$ cat src/rtl/frame_pkg.sv
`default_nettype none
// +----------------------------------------------------------------------------+
// | frame_pkg : shared frame layout, addresses and receiver FSM states          |
// | Revision  : 1.0                                                             |
// +----------------------------------------------------------------------------+
package frame_pkg;

  localparam int FRAME_W = 16;

  localparam logic [3:0] SFD   = 4'b0101;
  localparam logic [3:0] MAC_A = 4'hA;
  localparam logic [3:0] MAC_B = 4'hB;
  localparam logic [3:0] MAC_C = 4'hC;
  localparam logic [3:0] MAC_D = 4'hD;
  localparam logic [3:0] BCAST = 4'hF;

  localparam int SFD_MSB = 15;
  localparam int SFD_LSB = 12;
  localparam int DST_MSB = 11;
  localparam int DST_LSB = 8;
  localparam int SRC_MSB = 7;
  localparam int SRC_LSB = 4;
  localparam int PAY_MSB = 3;
  localparam int PAY_LSB = 0;

  typedef enum logic [1:0] {
    ST_HUNT  = 2'd0,
    ST_DATA  = 2'd1,
    ST_CHECK = 2'd2
  } rx_state_e;

endpackage
`default_nettype wire

$ cat src/rtl/frame_rx_deser_fifo.sv
`default_nettype none
// +----------------------------------------------------------------------------+
// | rx_fifo : synchronous FIFO with registered head, count, full and empty      |
// | Revision: 1.0                                                               |
// +----------------------------------------------------------------------------+
module rx_fifo #(
  parameter int WIDTH = 16,
  parameter int DEPTH = 4,
  localparam int AW   = $clog2(DEPTH)
) (
  input  logic             clk,
  input  logic             rst,
  input  logic             push_i,
  input  logic             pop_i,
  input  logic [WIDTH-1:0] din_i,
  output logic [WIDTH-1:0] dout_o,
  output logic             empty_o,
  output logic             full_o,
  output logic [AW:0]      count_o
);

  localparam logic [AW:0] FULL_CNT = (AW+1)'(DEPTH);

  logic [WIDTH-1:0] mem_q [DEPTH];
  logic [AW-1:0]    wr_ptr_q, wr_ptr_d;
  logic [AW-1:0]    rd_ptr_q, rd_ptr_d;
  logic [AW:0]      count_q, count_d;
  logic [WIDTH-1:0] dout_q, dout_d;
  logic             w_empty, w_full, w_pop, w_push;

  assign w_empty = (count_q == '0);
  assign w_full  = (count_q == FULL_CNT);
  assign w_pop   = pop_i && !w_empty;
  // A full FIFO still takes a push when a pop frees the head slot in the same cycle.
  assign w_push  = push_i && (!w_full || w_pop);

  always_comb begin
    wr_ptr_d = w_push ? wr_ptr_q + 1'b1 : wr_ptr_q;
    rd_ptr_d = w_pop  ? rd_ptr_q + 1'b1 : rd_ptr_q;
    count_d  = count_q;
    if (w_push && !w_pop)      count_d = count_q + 1'b1;
    else if (w_pop && !w_push) count_d = count_q - 1'b1;
    dout_d   = w_empty ? '0 : mem_q[rd_ptr_q];
  end

  always_ff @(posedge clk) begin
    if (rst && w_push) mem_q[wr_ptr_q] <= din_i;
  end

  always_ff @(posedge clk) begin
    if (!rst) begin
      wr_ptr_q <= '0;
      rd_ptr_q <= '0;
      count_q  <= '0;
      dout_q   <= '0;
    end else begin
      wr_ptr_q <= wr_ptr_d;
      rd_ptr_q <= rd_ptr_d;
      count_q  <= count_d;
      dout_q   <= dout_d;
    end
  end

  assign dout_o  = dout_q;
  assign empty_o = w_empty;
  assign full_o  = w_full;
  assign count_o = count_q;

endmodule
`default_nettype wire

$ cat src/rtl/frame_rx_deser.sv
`default_nettype none
// +----------------------------------------------------------------------------+
// | frame_rx_deser : SFD hunt, 16-bit frame deserializer, address filter and    |
// |                  receive FIFO. FRAME_RX_BCAST_EN also accepts DST 4'hF.      |
// | Revision       : 1.0                                                        |
// +----------------------------------------------------------------------------+
module frame_rx_deser
  import frame_pkg::*;
#(
  parameter logic [3:0] MAC_ADDRESS = 4'hA,
  parameter int         FIFO_DEPTH  = 4
) (
  input  logic                          clk,
  input  logic                          rst,
  input  logic                          rx_bit,
  output logic [FRAME_W-1:0]            rx_frame,
  output logic                          frame_rx_valid,
  input  logic                          fifo_rd_en,
  output logic [FRAME_W-1:0]            fifo_dout,
  output logic                          fifo_empty,
  output logic                          fifo_full,
  output logic [$clog2(FIFO_DEPTH):0]   fifo_count,
  output logic [7:0]                    rx_ok_cnt,
  output logic [7:0]                    rx_drop_cnt
);

  rx_state_e        state_q, state_d;
  logic [2:0]       win_q, win_d;
  logic [FRAME_W-1:0] shreg_q, shreg_d;
  logic [3:0]       bitcnt_q, bitcnt_d;
  logic [FRAME_W-1:0] rx_frame_q, rx_frame_d;
  logic             valid_q;
  logic [7:0]       ok_q, ok_d, drop_q, drop_d;

  logic [3:0]       w_window, w_dst, w_src;
  logic             w_check, w_dst_ok, w_accept, w_stored, w_dropped;

  assign w_window = {win_q, rx_bit};
  assign w_dst    = shreg_q[DST_MSB:DST_LSB];
  assign w_src    = shreg_q[SRC_MSB:SRC_LSB];
  assign w_check  = (state_q == ST_CHECK);

`ifdef FRAME_RX_BCAST_EN
  assign w_dst_ok = (w_dst == MAC_ADDRESS) || (w_dst == BCAST);
`else
  assign w_dst_ok = (w_dst == MAC_ADDRESS);
`endif

  assign w_accept  = w_check && w_dst_ok && (w_src != MAC_ADDRESS);
  assign w_stored  = w_accept && (!fifo_full || fifo_rd_en);
  assign w_dropped = (w_check && !w_accept) || (w_accept && !w_stored);

  always_comb begin
    state_d    = state_q;
    win_d      = win_q;
    shreg_d    = shreg_q;
    bitcnt_d   = bitcnt_q;
    rx_frame_d = w_accept ? shreg_q : rx_frame_q;
    ok_d       = (w_stored  && ok_q   != 8'hFF) ? ok_q + 8'd1   : ok_q;
    drop_d     = (w_dropped && drop_q != 8'hFF) ? drop_q + 8'd1 : drop_q;
    case (state_q)
      ST_HUNT: begin
        win_d = w_window[2:0];
        if (w_window == SFD) begin
          shreg_d  = FRAME_W'(SFD);
          bitcnt_d = 4'd0;
          state_d  = ST_DATA;
        end
      end
      ST_DATA: begin
        shreg_d  = {shreg_q[FRAME_W-2:0], rx_bit};
        bitcnt_d = bitcnt_q + 4'd1;
        if (bitcnt_q == 4'd11) state_d = ST_CHECK;
      end
      ST_CHECK: begin
        // Clearing the window keeps the frame tail from matching a fresh SFD.
        win_d   = 3'd0;
        state_d = ST_HUNT;
      end
      default: begin
        win_d   = 3'd0;
        state_d = ST_HUNT;
      end
    endcase
  end

  always_ff @(posedge clk) begin
    if (!rst) begin
      state_q    <= ST_HUNT;
      win_q      <= 3'd0;
      shreg_q    <= '0;
      bitcnt_q   <= 4'd0;
      rx_frame_q <= '0;
      valid_q    <= 1'b0;
      ok_q       <= 8'd0;
      drop_q     <= 8'd0;
    end else begin
      state_q    <= state_d;
      win_q      <= win_d;
      shreg_q    <= shreg_d;
      bitcnt_q   <= bitcnt_d;
      rx_frame_q <= rx_frame_d;
      valid_q    <= w_accept;
      ok_q       <= ok_d;
      drop_q     <= drop_d;
    end
  end

  rx_fifo #(
    .WIDTH (FRAME_W),
    .DEPTH (FIFO_DEPTH)
  ) u_fifo (
    .clk     (clk),
    .rst     (rst),
    .push_i  (w_accept),
    .pop_i   (fifo_rd_en),
    .din_i   (shreg_q),
    .dout_o  (fifo_dout),
    .empty_o (fifo_empty),
    .full_o  (fifo_full),
    .count_o (fifo_count)
  );

  assign rx_frame       = rx_frame_q;
  assign frame_rx_valid = valid_q;
  assign rx_ok_cnt      = ok_q;
  assign rx_drop_cnt    = drop_q;

endmodule
`default_nettype wire

$ cat config.mk
export PLATFORM = ihp-sg13g2
export DESIGN_NAME = frame_rx_deser
export DESIGN_NICKNAME = d
export VERILOG_FILES = /design/src/rtl/frame_pkg.sv /design/src/rtl/frame_rx_deser_fifo.sv /design/src/rtl/frame_rx_deser.sv
export SDC_FILE = /design/constraint.sdc
export NUM_CORES = 1
export LEC_CHECK = 0
export ABC_CLOCK_PERIOD_IN_PS = 2900
export BUFFER_PORTS_ARGS = -buffer_cell sg13g2_buf_1
export CORE_UTILIZATION = 44
export CTS_BUF_LIST = sg13g2_buf_16
export DETAILED_ROUTE_END_ITERATION = 12
export GPL_TIMING_DRIVEN = 0
export PLACE_DENSITY = 0.72
export SETUP_SLACK_MARGIN = 0.05
export SLEW_MARGIN = 10
export SYNTH_ARGS = -nofsm -noshare
export SYNTH_HDL_FRONTEND = slang
export SYNTH_SLANG_ARGS = --single-unit
$ cat constraint.sdc
create_clock -name clk -period 2.9 [get_ports clk]
set_input_delay 0.435 -clock clk [delete_from_list [all_inputs] [get_ports clk]]
set_output_delay 0.435 -clock clk [all_outputs]
set_load 0.01 [all_outputs]
==> out/metrics.cfg, run 1 <==
[status]
status = complete, but fails checks
violations = fanout limit

[global_routing]
overflow = 0
grt_use_total = 0.07509
antenna_found_initial = 0
grt_pass1_wl_mm = 33.66
grt_pass1_vias = 4771
grt_max_degree = 17

[setup_path]
critPathTopFamily = buffers and inverters
path_depth = 11
crit_path_end = u_fifo.mem_q[0][6]$_DFFE_PP_
crit_type = reg2reg
worst_setup_path_start_kind = flip-flop
critPathLaunch = state_q[1]$_SDFFE_PN0P_
worstSetupEndpointType = flip-flop
crit_fanout = 8
r2r-start = state_q[1]$_SDFFE_PN0P_
max_stage_delay_ps = 250
critPathRequiredTime_ps = 3060
r2r_cells = 11
path_cells = buf_8 > nor2b_2 > and4_1 > buf_8 > nand3b_1 > buf_4 > nor4_2 > buf_4 > buf_8 > buf_1 > mux2_1
timing.rr.end = u_fifo.mem_q[0][6]$_DFFE_PP_
slowest_stage = buf_1
crit_buf_inv = 6
cp.arrival_ps = 2100
rrSetupSlack_ps = 960
cpMostUsedCell = buf_8

[clock_network]
numCtsBuffers = 49
ctsResizeCount = 0
cts_tree = built
postCtsHoldBufs = 0
ctsRootBufferMaster = buf_16
ctsHtreeMaxLevel = 5
cts_setup_buffers = 0
clkLatencyLatePin_ps = 290
cts_buffer_depth = 3
cts.sinks = 145
clk_pin_slew_ps = 20

[drt]
drc = 0
wl_metal3_mm = 8.704
via_count = 4613
metal2Wirelength_mm = 12.52
wl_per_cell_um = 26.07
via_per_inst = 5.505
dr.first_iter.drc_count = 265
ant_nets = 0
wl_metal4_um = 621
drtPass1Iterations = 4
wl_mm = 21.85

[yosys]
yosysTopAreaCellShare = 0.5971
synthFlopType = dfrbpq_1
synth_top_cell_by_area = dfrbpq_1
netlist_top_cells_area = dfrbpq_1 (60%), mux2_1 (8.4%), mux4_1 (5.1%)
synth_compound_area_frac = 0.05627
syn_inst = 550
synthSimpleGateAreaFrac = 0.1534
ys_top_cells_by_count = dfrbpq_1 (145), mux2_1 (55), nand2_1 (35), a21oi_1 (32), buf_1 (32)
ys_seq_area_frac = 0.5971
synthXorXnorAreaFrac = 0.004880
ys_ff_latch = 145
synthMuxAreaShare = 0.1351
syn_area_um2 = 11900
synthDistinctLibCells = 33
ys_warn_count = 1
synth_comb_area_leader = simple AND/OR/NAND/NOR gates
yosysMostFrequentCell = dfrbpq_1
synth.avg_cell_area_um2 = 21.63

[sta]
rsz0062_at_grt = false
skew_ps = 8.499
timing.slew.headroom = 0.8321
drv_fanout = 1
worst_pin_slew_ps = 421.0
fin_tns_setup_ps = 0
drv_slew = 0
finalHoldViolations = 0
setup_viol = 0
fmax_mhz = 515.8
fin_crit_sh = 0.6685
period_needed_ps = 1939

[place]
portBuffers = 56
gp_congestion = 0.5027
dp_hpwl_mm = 15.94

[floorplanning]
ios = 58
die_y_um = 199.4
taps = 0
num_rows = 43
start_util = 0.4459
design.core.area_um2 = 26680
dieArea_um2 = 39770
die_x_um = 199.4

[power_and_ir_drop]
clkPwrFrac = 0.544
p_leak_nw = 798.2
intPower_mw = 5.187
p_switching_mw = 0.9045
p_sw_frac = 0.1485
peakVddDrop_mv = 4.171
power_frac_comb = 0.010
p_per_area_nw_per_um2 = 385.0
pwr-share-seq = 0.447

[final_layout]
final_util = 0.5932
area_delta_synth_final_pct = 33.03
final_layout_size_suffix_gt1_frac = 0.08831
final_nets = 829
n_antenna_cell = 0

[hold_path]
hp-class = reg2reg

[job]
drv_cap = 0

==> registers in the layout, summed over array words and instances (netlist names), 3 cells and up <==
name	count
u_fifo.mem_q	64
rx_frame	16
shreg_q	16
u_fifo.dout_o	16
rx_drop_cnt	8
rx_ok_cnt	8
bitcnt_q	4
u_fifo.count_o	3
win_q	3
==> per-layer routing <==
metal	track usage	vias up	part of all wire
Metal1	-	2461	-
Metal3	0.1071	85	0.40
Metal2	0.1987	2067	0.57
Metal5	0	-	0
Metal4	0.004675	0	0.028
==> cells in the final DEF, fill, tap and decap left out <==
cell type | netlist | routed
dfrbpq_1 | 145 | 145
tiehi | 1 | 145
buf_1 | 32 | 112
mux2_1 | 55 | 55
buf_16 | 0 | 49
inv_1 | 22 | 37
nand2_1 | 35 | 35
a21oi_1 | 32 | 32
nor2_1 | 27 | 27
nor2b_1 | 25 | 25
a21o_1 | 18 | 18
nor3_1 | 16 | 16
and2_1 | 16 | 16
mux4_1 | 16 | 16
nand2b_1 | 13 | 13
o21ai_1 | 13 | 13
nand4_1 | 12 | 12
nand3_1 | 9 | 9
or2_1 | 7 | 7
buf_8 | 6 | 6
nor4_2 | 6 | 6
buf_4 | 6 | 6
and3_1 | 6 | 6
nor4_1 | 6 | 6
buf_2 | 5 | 5
and4_1 | 5 | 5
nand3b_1 | 4 | 4
a22oi_1 | 3 | 3
xnor2_1 | 3 | 3
or3_1 | 2 | 2
nor2b_2 | 1 | 1
nor3_2 | 1 | 1
xor2_1 | 1 | 1
or4_1 | 1 | 1
==> area by class of cell <==
type                       instances  area, um2
fill                            1309      10860
sequential                       145       7103
multi-input combinational        333       4160
clock buffer                      49       2223
tie                              145       1052
timing repair buffer              80      580.6
buffer                            49      506.2
inverter                          22      119.8
clock inverter                    15      81.65
==> cell families (layout without fill, tap and decap cells) <==
group | count (synthesis) | count (layout)
AO/OA/AOI/OAI | 66 | 66
buffers and inverters | 71 | 215
flip-flops | 145 | 145
AND/OR/NAND/NOR | 192 | 192
XOR/XNOR | 4 | 4
multiplexers | 71 | 71
other | 1 | 145
==> stage by stage <==
step	std cells	hold slack, ps	setup slack, ps	area (um2)	power (mW)
detailed placement	774	267.8	909.7	13520	2.795
global route	838	287.1	848.4	15830	6.227
finish	838	272.4	961.2	15830	6.093
CTS	838	274.9	963.1	15830	6.117
floorplan	694	254.4	1467	12940	2.778
global placement	750	263.4	1215	13350	2.789
==> power groups by stage <==
stage          clock network, mW  logic, mW  registers [mW]
6_report                    3.31     0.0588            2.72
5_1_grt                     3.44     0.0672            2.72
4_1_cts                     3.34     0.0547            2.72
3_5_place_dp                   0     0.0544            2.74
3_3_place_gp                   0     0.0490            2.74
2_1_floorplan                  0     0.0390            2.74
==> worst min-delay path by stage <==
| stage | from | endpoint | slack, ps | cells past startpoint |
|---|---|---|---|---|
| 2_1_floorplan | u_fifo.mem_q[3][10]$_DFFE_PP_ | u_fifo.mem_q[3][10]$_DFFE_PP_ | 250 | 1 |
| 3_3_place_gp | u_fifo.mem_q[3][10]$_DFFE_PP_ | u_fifo.mem_q[3][10]$_DFFE_PP_ | 260 | 1 |
| 3_5_place_dp | u_fifo.mem_q[0][10]$_DFFE_PP_ | u_fifo.mem_q[0][10]$_DFFE_PP_ | 270 | 1 |
| 4_1_cts | u_fifo.mem_q[0][10]$_DFFE_PP_ | u_fifo.mem_q[0][10]$_DFFE_PP_ | 270 | 1 |
| 5_1_grt | u_fifo.mem_q[0][8]$_DFFE_PP_ | u_fifo.mem_q[0][8]$_DFFE_PP_ | 290 | 1 |
| 6_report | u_fifo.mem_q[0][10]$_DFFE_PP_ | u_fifo.mem_q[0][10]$_DFFE_PP_ | 270 | 1 |
==> worst register-to-register path, stage by stage, from the launching register on <==
cell      delay, ps
dfrbpq_1        190
buf_8            90
nor2b_2         180
and4_1          210
buf_8            90
nand3b_1        100
buf_4           130
nor4_2           90
buf_4           160
buf_8            90
buf_1           250
mux2_1          230
(Power assumes the default switching activity.)
==> inputs of run 2 (changes only) <==
--- a/config.mk
+++ b/config.mk
@@ -5,7 +5,8 @@
 export SDC_FILE = /design/constraint.sdc
 export NUM_CORES = 1
 export LEC_CHECK = 0
-export ABC_CLOCK_PERIOD_IN_PS = 2900
+export ABC_AREA = 1
+export ABC_CLOCK_PERIOD_IN_PS = 1800
 export BUFFER_PORTS_ARGS = -buffer_cell sg13g2_buf_1
 export CORE_UTILIZATION = 44
 export CTS_BUF_LIST = sg13g2_buf_16
==> constraint.sdc (replaced) <==
create_clock -name clk -period 1.8 [get_ports clk]
set_input_delay 0.27 -clock clk [delete_from_list [all_inputs] [get_ports clk]]
set_output_delay 0.27 -clock clk [all_outputs]
set_load 0.01 [all_outputs]
==> run 2 against run 1 <==
The flow still finishes with violations (fanout limit). First-iteration DRC count fell by 5.3%. Non-clock buffer count rose by 6. Core utilization rose by 1.8 points. Sequential power rose by 65%. Maximum frequency rose by 16%. Clock power rose by 61%. Synthesized area fell by 3.1%. Cell area fell by 1.1%. Largest power group unchanged.
==> out/metrics.cfg, run 2 <==
[yosys]
netlist_top_cells_area = dfrbpq_1 (62%), o21ai_1 (7.2%), a21oi_1 (5.2%)
syn_inst = 661  ; +20%
synthDistinctLibCells = 31  ; -6.1%
yosysTopAreaCellShare = 0.6164  ; +0.01930
synth.avg_cell_area_um2 = 17.44  ; -19%
ys_seq_area_frac = 0.6164  ; +0.01930
ys_warn_count = 1  ; unchanged
syn_area_um2 = 11530  ; -3.1%
ys_ff_latch = 145  ; unchanged
synthFlopType = dfrbpq_1
ys_top_cells_by_count = dfrbpq_1 (145), o21ai_1 (91), nand2_1 (81), a21oi_1 (66), inv_1 (66)
yosysMostFrequentCell = dfrbpq_1
synth_top_cell_by_area = dfrbpq_1

[drt]
dr.first_iter.drc_count = 251  ; -5.3%
wl_mm = 22.38  ; +2.4%
metal2Wirelength_mm = 11.86  ; -5.3%
ant_nets = 0  ; unchanged
wl_metal4_mm = 1.252  ; +100%
wl_per_cell_um = 23.12  ; -11%
drtPass1Iterations = 4  ; unchanged
wl_metal3_mm = 9.267  ; +6.5%
drc = 0  ; unchanged
via_count = 5101  ; +11%
via_per_inst = 5.270  ; -4.3%

[floorplanning]
start_util = 0.4501  ; +0.004241
num_rows = 42  ; -2.3%
die_x_um = 196.8  ; -1.3%
taps = 0  ; unchanged
ios = 58  ; unchanged
design.core.area_um2 = 25600  ; -4.0%
dieArea_um2 = 38750  ; -2.6%
die_y_um = 196.8  ; -1.3%

[sta]
timing.slew.headroom = 0.8799  ; +0.04777
period_needed_ps = 1671  ; -268.0 ps
setup_viol = 0  ; unchanged
worst_pin_slew_ps = 301.3  ; -119.8 ps
skew_ps = 5.133  ; -3.366 ps
drv_slew = 0  ; unchanged
finalHoldWorstSlack_ps = 195.0  ; -77.42 ps
fmax_mhz = 598.5  ; +16%
fin_crit_sh = 0.9282  ; +0.2597
fin_tns_setup_ps = 0  ; unchanged
drv_fanout = 1  ; unchanged
setup_slack_ps = 129.3  ; -832.0 ps
finalHoldViolations = 0  ; unchanged
rsz0062_at_grt = true

[setup_path]
crit_fanout = 8  ; unchanged
r2r-start = state_q[0]$_SDFFE_PN0P_
worstSetupEndpointType = flip-flop
crit_type = reg2reg
crit_path_end = u_fifo.mem_q[3][8]$_DFFE_PP_
cp.arrival_ps = 1840  ; -260 ps
r2r_cells = 16  ; +5
rrSetupSlack_ps = 130  ; -830 ps
timing.rr.end = u_fifo.mem_q[3][8]$_DFFE_PP_
worst_setup_path_start_kind = flip-flop
critPathLaunch = state_q[0]$_SDFFE_PN0P_
critPathRequiredTime_ps = 1970  ; -1090 ps

[power_and_ir_drop]
power_frac_comb = 0.060  ; +0.050
clkPwrFrac = 0.510  ; -0.034
p_per_area_nw_per_um2 = 668.8  ; +74%
intPower_mw = 8.613  ; +66%
p_sw_frac = 0.1769  ; +0.02844
p_switching_mw = 1.851  ; +100%
p_leak_nw = 731.4  ; -8.4%
pwr-share-seq = 0.430  ; -0.017
peakVddDrop_mv = 29.80  ; +610%

[clock_network]
clk_pin_slew_ps = 20  ; about the same
cts_buffer_depth = 3  ; unchanged
numCtsBuffers = 49  ; unchanged
cts.sinks = 145  ; unchanged
postCtsHoldBufs = 0  ; unchanged
ctsRootBufferMaster = buf_16
clkLatencyLatePin_ps = 290  ; about the same
cts_tree = built
ctsHtreeMaxLevel = 5  ; unchanged

[final_layout]
area_delta_synth_final_pct = 35.77
top_register = u_fifo.mem_q
fillers = 1313  ; +0.31%
largest_reg_flops = 64  ; unchanged
n_antenna_cell = 0  ; unchanged
stdcell_count = 968  ; +16%
final_area_um2 = 15650  ; -1.1%
final_layout_size_suffix_gt1_frac = 0.09814  ; +0.009835
final_cell_mix = tiehi (145), dfrbpq_1 (142), buf_1 (109)
final_nets = 959  ; +16%
layout_commonest_cell = tiehi

[global_routing]
overflow = 0  ; unchanged
grt_pass1_wl_mm = 35.24  ; +4.7%
grt_use_total = 0.08009  ; +0.005001
grt_pass1_vias = 5366  ; +12%
grt_max_degree = 17  ; unchanged
antenna_found_initial = 0  ; unchanged

[place]
gp_congestion = 0.4922  ; -2.1%
portBuffers = 56  ; unchanged
dp_hpwl_mm = 16.31  ; +2.3%
dp.cells = 896  ; +16%
place_ws_ps = -241.4  ; -1151 ps
placed_cell_area_um2 = 13230  ; -2.2%

[status]
violations = fanout limit
status = complete, but fails checks

[hold_path]
hp-class = in2reg

[job]
drv_cap = 0  ; unchanged

run 2: critical path, stage by stage, from the launching register on:
cell	delay [ps]
dfrbpq_2	200
inv_4	30
nand2_2	70
nor2_2	70
nor2b_2	120
buf_8	80
buf_4	110
nand2_2	70
buf_4	100
nor3_2	160
buf_1	120
buf_1	70
buf_1	70
buf_1	70
buf_1	70
buf_1	90
nor2b_1	40
run 2: final cells by class:
type,instances,area (um2),area share
plain buffers,36,415.5,0.02655
clock buffers,49,2223,0.1420
clock inverters,15,81.65,0.005218
inverters,69,388.3,0.02481
multi-input cells,410,3611,0.2308
flip-flops and latches,145,7109,0.4543
tie cells,145,1052,0.06725
repair buffers,99,767.5,0.04905
run 2: through the flow:
step	utilization	power, mW
2_1_floorplan	-	4.906
3_3_place_gp	0.5068	5.104
3_5_place_dp	0.5167	5.154
4_1_cts	0.6091	10.51
5_1_grt	0.6111	10.75
6_report	0.6111	10.47
run 2: per-layer routing:
| metal | up-vias | share of wire | GRT usage |
|---|---|---|---|
| Metal5 | - | 0 | 0 |
| Metal4 | 0 | 0.056 | 0.004927 |
| Metal3 | 121 | 0.41 | 0.1193 |
| Metal2 | 2223 | 0.53 | 0.2064 |
| Metal1 | 2757 | - | - |
run 2: logic make-up (layout without fill, tap and decap cells):
group,count (synthesis),after routing,share of synthesized area
other,1,145,0.0006298
AOI/OAI and AO/OA,180,180,0.1468
DFF,145,145,0.6164
xor gates and xnor gates,3,3,0.003779
and+or+nand+nor,227,227,0.1626
buffers and inverters,105,268,0.06975
run 2: repair_timing:
action,4_1_cts,5_1_grt
endpoints found under the setup margin,47,41
setup buffers,7,1
resized for setup,6,14
pin swaps,2,3
run 2: worst min-delay path by stage:
stage,from,to,slack [ps],cells past startpoint
6_report,rst,u_fifo.count_o[0]$_SDFFE_PN0P_,190,3
5_1_grt,rx_bit,win_q[0]$_SDFFE_PN0N_,210,3
4_1_cts,rx_bit,win_q[0]$_SDFFE_PN0N_,190,3
3_5_place_dp,u_fifo.mem_q[3][10]$_DFFE_PP_,u_fifo.mem_q[3][10]$_DFFE_PP_,270,1
3_3_place_gp,u_fifo.mem_q[1][8]$_DFFE_PP_,u_fifo.mem_q[1][8]$_DFFE_PP_,270,2
2_1_floorplan,u_fifo.mem_q[1][10]$_DFFE_PP_,u_fifo.mem_q[1][10]$_DFFE_PP_,250,2
run 2: power groups by stage:
stage / logic (mW) / clock network (mW) / registers, mW
floorplan: 0.364 / 0 / 4.54
global placement: 0.575 / 0 / 4.53
detailed placement: 0.625 / 0 / 4.53
CTS: 0.628 / 5.38 / 4.50
global route: 0.708 / 5.54 / 4.51
finish: 0.623 / 5.34 / 4.50
